### config.mk
export PLATFORM = ihp-sg13g2
export DESIGN_NAME = ec_point_adder_seq
export DESIGN_NICKNAME = d
export VERILOG_FILES = /design/src/rtl/ec_point_adder_seq.sv
export SDC_FILE = /design/constraint.sdc
export NUM_CORES = 1
export LEC_CHECK = 0
export ABC_AREA = 1
export BUFFER_PORTS_ARGS = -buffer_cell sg13g2_buf_2
export CAP_MARGIN = 5
export CORE_MARGIN = 20
export CORE_UTILIZATION = 50
export DETAILED_ROUTE_END_ITERATION = 8
export PLACE_DENSITY = 0.76
export REMOVE_ABC_BUFFERS = 1
export SLEW_MARGIN = 20
export SYNTH_ARGS = -nofsm -noshare
export SYNTH_HDL_FRONTEND = slang
export SYNTH_SLANG_ARGS = --single-unit
### constraint.sdc
create_clock -name clk -period 6.5 [get_ports clk]
set_input_delay 0.325 -clock clk [delete_from_list [all_inputs] [get_ports clk]]
set_output_delay 0.325 -clock clk [all_outputs]
set_load 0.01 [all_outputs]
### src/rtl/ec_point_adder_seq.sv
// Multi-cycle short-Weierstrass point adder/doubler over GF(P).
// A shared MSB-first modular multiplier and a binary extended-Euclid inverter are sequenced by one FSM.
module ec_point_adder_seq #(
  parameter int unsigned       WIDTH = 8,
  parameter logic [WIDTH-1:0]  P     = 8'd251,
  parameter logic [WIDTH-1:0]  A     = 8'd2
) (
  input  logic             clk,
  input  logic             rst_n,
  input  logic             in_valid,
  output logic             in_ready,
  input  logic [WIDTH-1:0] px,
  input  logic [WIDTH-1:0] py,
  input  logic [WIDTH-1:0] qx,
  input  logic [WIDTH-1:0] qy,
  output logic             out_valid,
  input  logic             out_ready,
  output logic [WIDTH-1:0] rx,
  output logic [WIDTH-1:0] ry,
  output logic             err,
  output logic             busy
);

  localparam int unsigned IW = WIDTH + 2;
  localparam int unsigned CW = $clog2(WIDTH + 1);

  localparam logic [WIDTH-1:0] ZERO     = {WIDTH{1'b0}};
  localparam logic [WIDTH-1:0] ONE      = {{(WIDTH-1){1'b0}}, 1'b1};
  localparam logic [CW-1:0]    CNT_ZERO = {CW{1'b0}};
  localparam logic [CW-1:0]    CNT_ONE  = {{(CW-1){1'b0}}, 1'b1};
  localparam logic [CW-1:0]    MUL_LEN  = CW'(WIDTH);

  localparam logic [3:0] S_IDLE  = 4'd0;
  localparam logic [3:0] S_CHECK = 4'd1;
  localparam logic [3:0] S_NUM_A = 4'd2;
  localparam logic [3:0] S_NUM_D = 4'd3;
  localparam logic [3:0] S_INV   = 4'd4;
  localparam logic [3:0] S_LAM   = 4'd5;
  localparam logic [3:0] S_X3    = 4'd6;
  localparam logic [3:0] S_Y3    = 4'd7;
  localparam logic [3:0] S_DONE  = 4'd8;

  function automatic logic [WIDTH-1:0] mod_add(input logic [WIDTH-1:0] a, input logic [WIDTH-1:0] b);
    logic [IW-1:0] s;
    s = {2'b00, a} + {2'b00, b};
    if (s >= {2'b00, P}) s = s - {2'b00, P};
    else                 s = s;
    return s[WIDTH-1:0];
  endfunction

  // Both branches are < P, so the wrap of the WIDTH-bit arithmetic is harmless.
  function automatic logic [WIDTH-1:0] mod_sub(input logic [WIDTH-1:0] a, input logic [WIDTH-1:0] b);
    logic [WIDTH-1:0] d;
    if (a >= b) d = a - b;
    else        d = a + P - b;
    return d;
  endfunction

  // x/2 mod P; for odd x this is (x+P)/2 = (x>>1) + (P>>1) + 1.
  function automatic logic [WIDTH-1:0] mod_half(input logic [WIDTH-1:0] x);
    logic [WIDTH-1:0] h;
    if (x[0]) h = {1'b0, x[WIDTH-1:1]} + {1'b0, P[WIDTH-1:1]} + ONE;
    else      h = {1'b0, x[WIDTH-1:1]};
    return h;
  endfunction

  logic [3:0]       state_q, state_d;
  logic [WIDTH-1:0] px_q, px_d, py_q, py_d, qx_q, qx_d, qy_q, qy_d;
  logic [WIDTH-1:0] num_q, num_d, lam_q, lam_d, x3_q, x3_d;
  logic [WIDTH-1:0] u_q, u_d, v_q, v_d, x1_q, x1_d, x2_q, x2_d;
  logic [WIDTH-1:0] acc_q, acc_d, mul_a_q, mul_a_d, mul_b_q, mul_b_d;
  logic [CW-1:0]    mul_cnt_q, mul_cnt_d;
  logic [WIDTH-1:0] rx_q, rx_d, ry_q, ry_d;
  logic             err_q, err_d;
  logic             out_valid_q, in_ready_q, busy_q;

  logic [WIDTH-1:0] mul_step_s, x3_s;
  logic             any_big_s, p_inf_s, q_inf_s, same_x_s;

  assign mul_step_s = mod_add(mod_add(acc_q, acc_q), mul_a_q[WIDTH-1] ? mul_b_q : ZERO);
  assign x3_s       = mod_sub(mod_sub(acc_q, px_q), qx_q);
  assign any_big_s  = (px_q >= P) || (py_q >= P) || (qx_q >= P) || (qy_q >= P);
  assign p_inf_s    = (px_q == ZERO) && (py_q == ZERO);
  assign q_inf_s    = (qx_q == ZERO) && (qy_q == ZERO);
  assign same_x_s   = (px_q == qx_q);

  // Next-state and datapath sequencing.
  always_comb begin
    state_d   = state_q;
    px_d      = px_q;
    py_d      = py_q;
    qx_d      = qx_q;
    qy_d      = qy_q;
    num_d     = num_q;
    lam_d     = lam_q;
    x3_d      = x3_q;
    u_d       = u_q;
    v_d       = v_q;
    x1_d      = x1_q;
    x2_d      = x2_q;
    acc_d     = acc_q;
    mul_a_d   = mul_a_q;
    mul_b_d   = mul_b_q;
    mul_cnt_d = mul_cnt_q;
    rx_d      = rx_q;
    ry_d      = ry_q;
    err_d     = err_q;
    case (state_q)
      S_IDLE: begin
        if (in_valid && in_ready_q) begin
          px_d    = px;
          py_d    = py;
          qx_d    = qx;
          qy_d    = qy;
          state_d = S_CHECK;
        end else begin
          state_d = S_IDLE;
        end
      end
      S_CHECK: begin
        if (any_big_s) begin
          rx_d = ZERO; ry_d = ZERO; err_d = 1'b1; state_d = S_DONE;
        end else if (p_inf_s) begin
          rx_d = qx_q; ry_d = qy_q; err_d = 1'b0; state_d = S_DONE;
        end else if (q_inf_s) begin
          rx_d = px_q; ry_d = py_q; err_d = 1'b0; state_d = S_DONE;
        end else if (same_x_s && (mod_add(py_q, qy_q) == ZERO)) begin
          rx_d = ZERO; ry_d = ZERO; err_d = 1'b0; state_d = S_DONE;
        end else if (same_x_s && (py_q == qy_q)) begin
          mul_a_d = px_q; mul_b_d = px_q; acc_d = ZERO; mul_cnt_d = MUL_LEN;
          state_d = S_NUM_D;
        end else begin
          state_d = S_NUM_A;
        end
      end
      S_NUM_A: begin
        num_d = mod_sub(qy_q, py_q);
        u_d   = mod_sub(qx_q, px_q);
        v_d   = P;
        x1_d  = ONE;
        x2_d  = ZERO;
        state_d = S_INV;
      end
      S_NUM_D: begin
        if (mul_cnt_q != CNT_ZERO) begin
          acc_d = mul_step_s; mul_a_d = mul_a_q << 1'b1; mul_cnt_d = mul_cnt_q - CNT_ONE;
        end else begin
          num_d = mod_add(mod_add(mod_add(acc_q, acc_q), acc_q), A);
          u_d   = mod_add(py_q, py_q);
          v_d   = P;
          x1_d  = ONE;
          x2_d  = ZERO;
          state_d = S_INV;
        end
      end
      // Invariants: x1*den == u and x2*den == v (mod P); every step at least halves u*v.
      S_INV: begin
        if (u_q == ZERO) begin
          rx_d = ZERO; ry_d = ZERO; err_d = 1'b0; state_d = S_DONE;
        end else if (u_q == ONE) begin
          mul_a_d = num_q; mul_b_d = x1_q; acc_d = ZERO; mul_cnt_d = MUL_LEN; state_d = S_LAM;
        end else if (v_q == ONE) begin
          mul_a_d = num_q; mul_b_d = x2_q; acc_d = ZERO; mul_cnt_d = MUL_LEN; state_d = S_LAM;
        end else if (!u_q[0]) begin
          u_d = u_q >> 1'b1; x1_d = mod_half(x1_q);
        end else if (!v_q[0]) begin
          v_d = v_q >> 1'b1; x2_d = mod_half(x2_q);
        end else if (u_q > v_q) begin
          u_d = (u_q - v_q) >> 1'b1; x1_d = mod_half(mod_sub(x1_q, x2_q));
        end else begin
          v_d = (v_q - u_q) >> 1'b1; x2_d = mod_half(mod_sub(x2_q, x1_q));
        end
      end
      S_LAM: begin
        acc_d = mul_step_s; mul_a_d = mul_a_q << 1'b1; mul_cnt_d = mul_cnt_q - CNT_ONE;
        if (mul_cnt_q == CNT_ONE) begin
          lam_d = mul_step_s; mul_a_d = mul_step_s; mul_b_d = mul_step_s;
          acc_d = ZERO; mul_cnt_d = MUL_LEN; state_d = S_X3;
        end else begin
          state_d = S_LAM;
        end
      end
      S_X3: begin
        if (mul_cnt_q != CNT_ZERO) begin
          acc_d = mul_step_s; mul_a_d = mul_a_q << 1'b1; mul_cnt_d = mul_cnt_q - CNT_ONE;
        end else begin
          x3_d = x3_s; mul_a_d = lam_q; mul_b_d = mod_sub(px_q, x3_s);
          acc_d = ZERO; mul_cnt_d = MUL_LEN; state_d = S_Y3;
        end
      end
      S_Y3: begin
        if (mul_cnt_q != CNT_ZERO) begin
          acc_d = mul_step_s; mul_a_d = mul_a_q << 1'b1; mul_cnt_d = mul_cnt_q - CNT_ONE;
        end else begin
          rx_d = x3_q; ry_d = mod_sub(acc_q, py_q); err_d = 1'b0; state_d = S_DONE;
        end
      end
      S_DONE: begin
        if (out_ready) state_d = S_IDLE;
        else           state_d = S_DONE;
      end
      default: state_d = S_IDLE;
    endcase
  end

  // State, datapath and registered handshake outputs.
  always_ff @(posedge clk or negedge rst_n) begin
    if (!rst_n) begin
      state_q     <= S_IDLE;
      px_q        <= ZERO;
      py_q        <= ZERO;
      qx_q        <= ZERO;
      qy_q        <= ZERO;
      num_q       <= ZERO;
      lam_q       <= ZERO;
      x3_q        <= ZERO;
      u_q         <= ZERO;
      v_q         <= ZERO;
      x1_q        <= ZERO;
      x2_q        <= ZERO;
      acc_q       <= ZERO;
      mul_a_q     <= ZERO;
      mul_b_q     <= ZERO;
      mul_cnt_q   <= CNT_ZERO;
      rx_q        <= ZERO;
      ry_q        <= ZERO;
      err_q       <= 1'b0;
      out_valid_q <= 1'b0;
      in_ready_q  <= 1'b1;
      busy_q      <= 1'b0;
    end else begin
      state_q     <= state_d;
      px_q        <= px_d;
      py_q        <= py_d;
      qx_q        <= qx_d;
      qy_q        <= qy_d;
      num_q       <= num_d;
      lam_q       <= lam_d;
      x3_q        <= x3_d;
      u_q         <= u_d;
      v_q         <= v_d;
      x1_q        <= x1_d;
      x2_q        <= x2_d;
      acc_q       <= acc_d;
      mul_a_q     <= mul_a_d;
      mul_b_q     <= mul_b_d;
      mul_cnt_q   <= mul_cnt_d;
      rx_q        <= rx_d;
      ry_q        <= ry_d;
      err_q       <= err_d;
      out_valid_q <= (state_d == S_DONE);
      in_ready_q  <= (state_d == S_IDLE);
      busy_q      <= (state_d != S_IDLE);
    end
  end

  assign in_ready  = in_ready_q;
  assign out_valid = out_valid_q;
  assign busy      = busy_q;
  assign rx        = rx_q;
  assign ry        = ry_q;
  assign err       = err_q;

endmodule

==> results of run 1 <==
[cells in the final DEF, fill, tap and decap left out]
master / n
mux2_1: 23
nand2_2: 50
a21oi_2: 3
nor4_1: 12
a221oi_1: 11
nand4_1: 26
and3_1: 2
nor2_1: 265
nor3_2: 1
a21o_1: 23
nand3b_1: 10
buf_8: 33
buf_16: 16
buf_2: 55
a21oi_1: 145
nor2b_1: 17
inv_1: 255
xnor2_1: 126
and2_1: 12
nand2_1: 287
and4_1: 1
xor2_1: 45
nor2b_2: 3
nand3_1: 98
o21ai_1: 179
inv_4: 2
inv_8: 4
buf_1: 90
dfrbpq_1: 139
inv_16: 1
nand2b_2: 2
nand2b_1: 43
nor2_2: 10
a22oi_1: 70
nor3_1: 33
inv_2: 5
or2_1: 15
[stage by stage]
step | worst slack, ps | std cells | util (%) | cell area, µm² | hold WS (ps)
after floorplan | 3030 | 1907 | - | 22700 | 269
after global placement | 2520 | 2052 | 50.8 | 23900 | 289
after detailed placement | 2280 | 2052 | 50.8 | 23900 | 291
after CTS | 2230 | 2112 | 54.1 | 25400 | 101
after global routing | 1820 | 2112 | 54.1 | 25400 | 69.5
final | 2160 | 2112 | 54.1 | 25400 | 126
[per-layer routing]
layer	share of wire [%]	vias up
Metal3	47	682
Metal1	-	6843
Metal2	45	6368
Metal5	0.51	-
Metal4	7.2	33
[Yosys cell counts, types with 8 or more instances]
master | count | area (µm²)
nand2_1 | 287 | 2080
o21ai_1 | 179 | 1620
nand3_1 | 98 | 889
nor4_1 | 12 | 131
xor2_1 | 45 | 653
a21o_1 | 23 | 292
a22oi_1 | 70 | 759
and2_1 | 12 | 109
inv_1 | 244 | 1330
nand3b_1 | 10 | 127
nand2_2 | 50 | 544
xnor2_1 | 126 | 1830
nand2b_1 | 43 | 390
buf_8 | 8 | 189
buf_1 | 101 | 733
nor2b_1 | 17 | 154
mux2_1 | 23 | 417
buf_2 | 8 | 72.6
dfrbpq_1 | 139 | 6810
a21oi_1 | 145 | 1320
nand4_1 | 26 | 283
nor2_1 | 265 | 1920
or2_1 | 15 | 136
nor2_2 | 10 | 109
a221oi_1 | 11 | 160
nor3_1 | 33 | 299
[final timing paths]
path,from,end,slack (ps),depth (start not counted)
setup / recovery,px_q[1]$_DFFE_PN0P_,mul_b_q[3]$_DFFE_PN0P_,2160,46
hold / removal,px[6],px_q[6]$_DFFE_PN0P_,130,3
setup reg to reg,px_q[1]$_DFFE_PN0P_,mul_b_q[3]$_DFFE_PN0P_,2160,46
hold reg to reg,err$_DFFE_PN0P_,err$_DFFE_PN0P_,300,2
max in group asynchronous,rst_n,rx[4]$_DFFE_PN0P_,5020,6
min in group asynchronous,rst_n,v_q[6]$_DFFE_PN0P_,170,1
[worst max-delay path, delay by kind of cell, from the launching register on]
family / cells / cell delay (ps)
AO/OA/AOI/OAI: 3 / 340
flip-flops: 1 / 320
AND/OR/NAND/NOR: 38 / 2950
buffers and inverters: 5 / 620
[state kept, by name (all words and copies together), names as in the netlist, 4 cells and up]
register / cells
ry: 8
qx_q: 8
px_q: 8
x1_q: 8
mul_b_q: 8
num_q: 8
py_q: 8
u_q: 8
mul_a_q: 8
qy_q: 8
acc_q: 8
x2_q: 8
lam_q: 8
rx: 8
mul_cnt_q: 4
x3_q: 8
v_q: 8
[layout make-up]
type | instances | area (µm²)
inverter | 256 | 1490
timing repair buffer | 145 | 1150
multi-input combinational | 1512 | 14400
fill | 2784 | 21500
clock buffer | 49 | 1500
clock inverter | 11 | 59.9
sequential | 139 | 6810
[cell families after synthesis]
family,after synthesis,synth area share [%]
AOI/OAI and AO/OA,431,17.6
xor gates and xnor gates,171,10.4
muxes,23,1.75
DFF,139,28.6
and+or+nand+nor,887,30.7
buffers and inverters,378,10.9
==> impl_metrics.toml, run 1 <==
[run_status]
status = "finished with violations"
violations = "max-fanout violations"

[timing]
fmax_ghz = 0.230
finalCritPeriodShare_pct = 66.8
min_period_ps = 4340
grt_setup_unrepaired = "no"
setup_tns_ps = 0
setup_viol = 0
hold_viol = 0
max-slew-margin-rel_pct = 67.1
final_max_slew_viol_count = 0
fanout_violations = 1
max_slew.worst_pin.slew_ps = 825
clock_skew_ps = 17.0

[cts]
holdBufCountCts = 0
cts_tree = "built"
cts_buffers = 49
clk_pin_slew_ps = 30
clk_root_buffer_cell = "buf_8"
htreeDepth = 5
clockBufferDepth = 3
insertion_delay_ps = 380
ctsResizeCount = 0
post-cts-setup-buffer-count = 0
cts.sinks = 139

[global_route]
grtUsagemetal4_pct = 0.236
use_metal2_pct = 26.8
top_usage_layer = "Metal2"
grt_max_degree = 17
grt_usage_pct = 11.5
grt_pass1_wl_um = 89500
grt_pass1_vias = 13300
antenna_found_initial = 0
grt_overflow = 0
grt_util_metal3_pct = 19.6

[yosys]
ys_seq_elements = 139
avgSynthCellArea_um2 = 11.7
synth_warnings = 1
yosysSeqAreaShare_pct = 28.6
syn-cell-area_um2 = 23800
netlist_instances = 2029
ys.flop_type = "dfrbpq_1"
ys_types = 38

[floorplan]
core_area_um2 = 47000
num_rows = 57
die-area_um2 = 66600
start_util_pct = 50.7
die_x_um = 258
io_pins = 56
nWellTaps = 0
die_y_um = 258

[cells_and_area]
fin_nets = 2139
drive_gt1_share_pct = 8.76
area_growth_pct = 6.80
antenna_cells = 0

[detailed_routing]
wl_metal2_um = 26400
num_vias = 13900
drc_errors = 0
ant_nets = 0
wirelength_um = 58000
via_per_inst = 6.59
wl_metal4_um = 4200
wl_per_cell_um = 27.5
wl_metal3_um = 27100
drt_iter0_markers = 903
first_pass_iters = 5

[setup_path]
slowest_delay_ps = 320
crit_required_ps = 6750
path_max_fanout = 8
critPathKind = "register to register"
worst_setup_path_end_kind = "register"
slowest_stage = "dfrbpq_1"
cp_common_cell = "nand2_2"
startpoint_type = "register"
worstPathArrival_ps = 4590

[worst_hold_path]
hold_class = "primary input to register"

[placed_design]
gp_routability_congestion = 0.535
hpwl_um = 46800
port_buffers = 55

[run]
drv_cap = 0
Power of run 1 is not shown: default switching activity piles up to over one toggle a cycle in this logic, so the estimate is an artifact.
==> run 2: changes to the inputs <==
- clock period: 6.5 -> 4.4 ns (I/O delays scaled with it)
==> impl_metrics.toml, run 2 (synthesized netlist as in run 1, its figures left out) <==
[detailed_routing]
wl_metal4_um = 4600
wl_metal3_um = 26900
via_per_inst = 6.58
wl_per_cell_um = 27.4
drt_iter0_markers = 1066
wirelength_um = 58300
wl_metal2_um = 26300
top_layer_used = "Metal5"
num_vias = 14000
drc_errors = 0
ant_nets = 0
first_pass_iters = 5

[floorplan]
nWellTaps = 0
die_x_um = 258
num_rows = 57
die_y_um = 258
core_area_um2 = 47000
io_pins = 56
die-area_um2 = 66600
start_util_pct = 50.7

[global_route]
antenna_found_initial = 0
grt_pass1_vias = 13400
grt_pass1_wl_um = 89700
grt_overflow = 0
grt_usage_pct = 11.5
grt_max_degree = 17

[timing]
max_slew.worst_pin.slew_ps = 917
min_period_ps = 4110
hold_viol = 0
setup_viol = 0
max-slew-margin-rel_pct = 63.4
finalCritPeriodShare_pct = 93.5
clock_skew_ps = 8.04
fanout_violations = 1
final_max_slew_viol_count = 0
fmax_ghz = 0.243

[cells_and_area]
stdcell_count = 2125
area_growth_pct = 7.36
drive_gt1_share_pct = 9.08
final_core_utilization_pct = 54.4
final_common_cell = "nand2_1"
fin_nets = 2152
final_cell_mix = "nand2_1, nor2_1, inv_1"
antenna_cells = 0

[placed_design]
port_buffers = 55
post-place-cells = 2059
hpwl_um = 46700
gp_routability_congestion = 0.530

[cts]
clk_root_buffer_cell = "buf_8"
cts_buffers = 49
cts_tree = "built"
clk_pin_slew_ps = 30
cts.sinks = 139
clockBufferDepth = 3
insertion_delay_ps = 370
htreeDepth = 5

[setup_path]
worstPathArrival_ps = 4360
crit_buf_inv = 2
worst_setup_path_end_kind = "register"
path_max_fanout = 8
startpoint_type = "register"
slowest_stage = "dfrbpq_1"
critPathKind = "register to register"
cp_common_cell = "nand2_2"
crit_required_ps = 4650
slowest_delay_ps = 270
crit_family = "simple AND/OR/NAND/NOR gates"

[worst_hold_path]
hold_class = "primary input to register"

[run_status]
violations = "max-fanout violations"
status = "finished with violations"

[run]
drv_cap = 0
==> run 2: cell count changes in the layout (fill, tap and decap cells not counted) <==
cell,delta
buf_2,+2
dfrbpq_2,+5
buf_1,+8
dlygate4sd3_1,+2
buf_4,+1
dfrbpq_1,-5
==> run 2: path summary, 6_finish.rpt <==
path | startpoint | to | slack (ps) | depth (start not counted)
hold / removal | qy[3] | qy_q[3]$_DFFE_PN0P_ | 20 | 3
hold reg to reg | err$_DFFE_PN0P_ | err$_DFFE_PN0P_ | 300 | 2
max in group asynchronous | rst_n | x3_q[7]$_DFFE_PN0P_ | 3300 | 5
min in group asynchronous | rst_n | u_q[4]$_DFFE_PN0P_ | 110 | 1
setup reg to reg | px_q[0]$_DFFE_PN0P_ | mul_b_q[7]$_DFFE_PN0P_ | 290 | 44
setup / recovery | px_q[0]$_DFFE_PN0P_ | mul_b_q[7]$_DFFE_PN0P_ | 290 | 44
==> run 2: repair_timing <==
action | in CTS | in global routing
hold endpoints to repair | 0 | 2
resized for setup | 0 | 9
endpoints found under the setup margin | 0 | 8
hold buffers | 0 | 2
setup buffers | 0 | 4
==> run 2: metal layers <==
| layer | global-route usage [%] | up-vias |
|---|---|---|
| Metal5 | 0.188 | - |
| Metal4 | 0.603 | 38 |
| Metal3 | 19.4 | 721 |
| Metal2 | 26.4 | 6374 |
| Metal1 | - | 6853 |
==> run 2: worst register-to-register path, delay by kind of cell (launching register included) <==
family,cells,stage delay (ps)
flip-flops,1,270
buffers and inverters,2,320
AO/OA/AOI/OAI,2,180
AND/OR/NAND/NOR,39,3010
XOR/XNOR,1,210
==> run 2: layout make-up <==
class	count	area, µm²
Fill cell	2805	21400
Sequential cell	139	6820
Multi-Input combinational cell	1512	14400
Clock buffer	49	1500
Inverter	256	1490
Timing Repair Buffer	158	1280
Clock inverter	11	59.9
==> run 2: metrics by stage <==
step / setup TNS [ps] / setup slack [ps] / hold slack [ps] / instance area [µm²]
floorplan: 0 / 930 / 269 / 22700
global placement: 0 / 545 / 288 / 23900
detailed placement: 0 / 291 / 290 / 23900
CTS: 0 / 219 / 0.868 / 25500
global route: -31.8 / -22.1 / 0.474 / 25500
finish: 0 / 286 / 23.8 / 25500
Power of run 2 is left out for the same reason.
==> run 3: changes to the inputs <==
- CORE_UTILIZATION: 50 -> 64
- PLACE_DENSITY: 0.76 -> 0.92
==> impl_metrics.toml, run 3 (synthesized netlist as in run 1, its figures left out) <==
[cells_and_area]
fin_nets = 2150
drive_gt1_share_pct = 9.14
final_common_cell = "nand2_1"
area_growth_pct = 7.23
final_core_utilization_pct = 70.1
final_cell_mix = "nand2_1, nor2_1, inv_1"
antenna_cells = 0

[timing]
fanout_violations = 1
max-slew-margin-rel_pct = 69.6
setup_tns_ps = 0
max_slew.worst_pin.slew_ps = 763
setup_viol = 0
fmax_ghz = 0.241
hold_viol = 0
final_max_slew_viol_count = 0
finalCritPeriodShare_pct = 94.5
min_period_ps = 4160
clock_skew_ps = 9.44
hold_ws_ps = 24.4

[cts]
htreeDepth = 5
cts_buffers = 49
cts_tree = "built"
cts.sinks = 139
clk_pin_slew_ps = 30
insertion_delay_ps = 370
clockBufferDepth = 3
clk_root_buffer_cell = "buf_8"

[floorplan]
io_pins = 56
start_util_pct = 65.4
num_rows = 50
die_x_um = 233
core_area_um2 = 36400
die_y_um = 233
nWellTaps = 0
die-area_um2 = 54200

[setup_path]
crit_family = "simple AND/OR/NAND/NOR gates"
crit_required_ps = 4650
worstPathArrival_ps = 4400
slowest_delay_ps = 270
slowest_stage = "dfrbpq_1"
cp_common_cell = "nand2_2"
critPathKind = "register to register"
worst_setup_path_end_kind = "register"
path_max_fanout = 8
startpoint_type = "register"
crit_buf_inv = 2

[worst_hold_path]
hold_class = "primary input to register"

[global_route]
grt_overflow = 0
grt_usage_pct = 13.7
grt_max_degree = 17
grt_pass1_vias = 13300
antenna_found_initial = 0
grt_pass1_wl_um = 88700

[detailed_routing]
via_per_inst = 6.88
wl_per_cell_um = 27.1
ant_nets = 0
drc_errors = 0
num_vias = 14600
wirelength_um = 57600
drt_iter0_markers = 1358
first_pass_iters = 5

[placed_design]
gp_routability_congestion = 0.564
port_buffers = 55
hpwl_um = 44800

[run]
drv_cap = 0

[run_status]
status = "finished with violations"
violations = "max-fanout violations"
-- run 3: changes by cell type in the layout (fill, tap and decap cells not counted) --
cell and change:
buf_1 -2, buf_2 +2, dfrbpq_1 +1, dfrbpq_2 -1
dlygate4sd3_1 -2
-- run 3: final timing paths --
kind | end | slack (ps) | cells after the start | from
setup reg to reg | mul_b_q[7]$_DFFE_PN0P_ | 240 | 47 | px_q[0]$_DFFE_PN0P_
min in group asynchronous | v_q[4]$_DFFE_PN0P_ | 90 | 1 | rst_n
hold / removal | px_q[6]$_DFFE_PN0P_ | 20 | 3 | px[6]
max in group asynchronous | rx[3]$_DFFE_PN0P_ | 3020 | 6 | rst_n
setup / recovery | mul_b_q[7]$_DFFE_PN0P_ | 240 | 47 | px_q[0]$_DFFE_PN0P_
hold reg to reg | mul_b_q[0]$_DFFE_PN0P_ | 300 | 2 | mul_b_q[0]$_DFFE_PN0P_
-- run 3: worst register-to-register path, delay by kind of cell, from the launching register on --
| kind | cells | stage delay [ps] |
|---|---|---|
| buffers and inverters | 2 | 300 |
| flip-flops | 1 | 270 |
| AND/OR/NAND/NOR | 40 | 2910 |
| XOR/XNOR | 1 | 100 |
| AO/OA/AOI/OAI | 4 | 470 |
-- run 3: repair_timing --
action / in CTS / in global routing
hold buffers: 0 / 0
resized for setup: 0 / 8
setup buffers: 0 / 10
setup endpoints to repair: 0 / 13
-- run 3: stage by stage --
step | cell area (µm²) | instances | setup WS, ps
2_1_floorplan | 22700 | 1907 | 930
3_3_place_gp | 23900 | 2053 | 553
3_5_place_dp | 23900 | 2053 | 274
4_1_cts | 25400 | 2113 | 138
5_1_grt | 25500 | 2123 | -39.1
6_report | 25500 | 2123 | 244
-- run 3: routing by layer --
layer | part of all wire (%) | global-route usage [%] | wire (µm)
Metal4 | 10 | 1.66 | 6020
Metal3 | 45 | 22.2 | 25700
Metal2 | 44 | 32.3 | 25400
Metal5 | 0.83 | 0 | 477
-- run 3: layout make-up --
type / count / area, µm²
Sequential cell: 139 / 6820
Inverter: 256 / 1490
Multi-Input combinational cell: 1512 / 14400
Timing Repair Buffer: 156 / 1250
Fill cell: 1709 / 10900
Clock buffer: 49 / 1500
Clock inverter: 11 / 59.9
Power of run 3 is left out for the same reason.
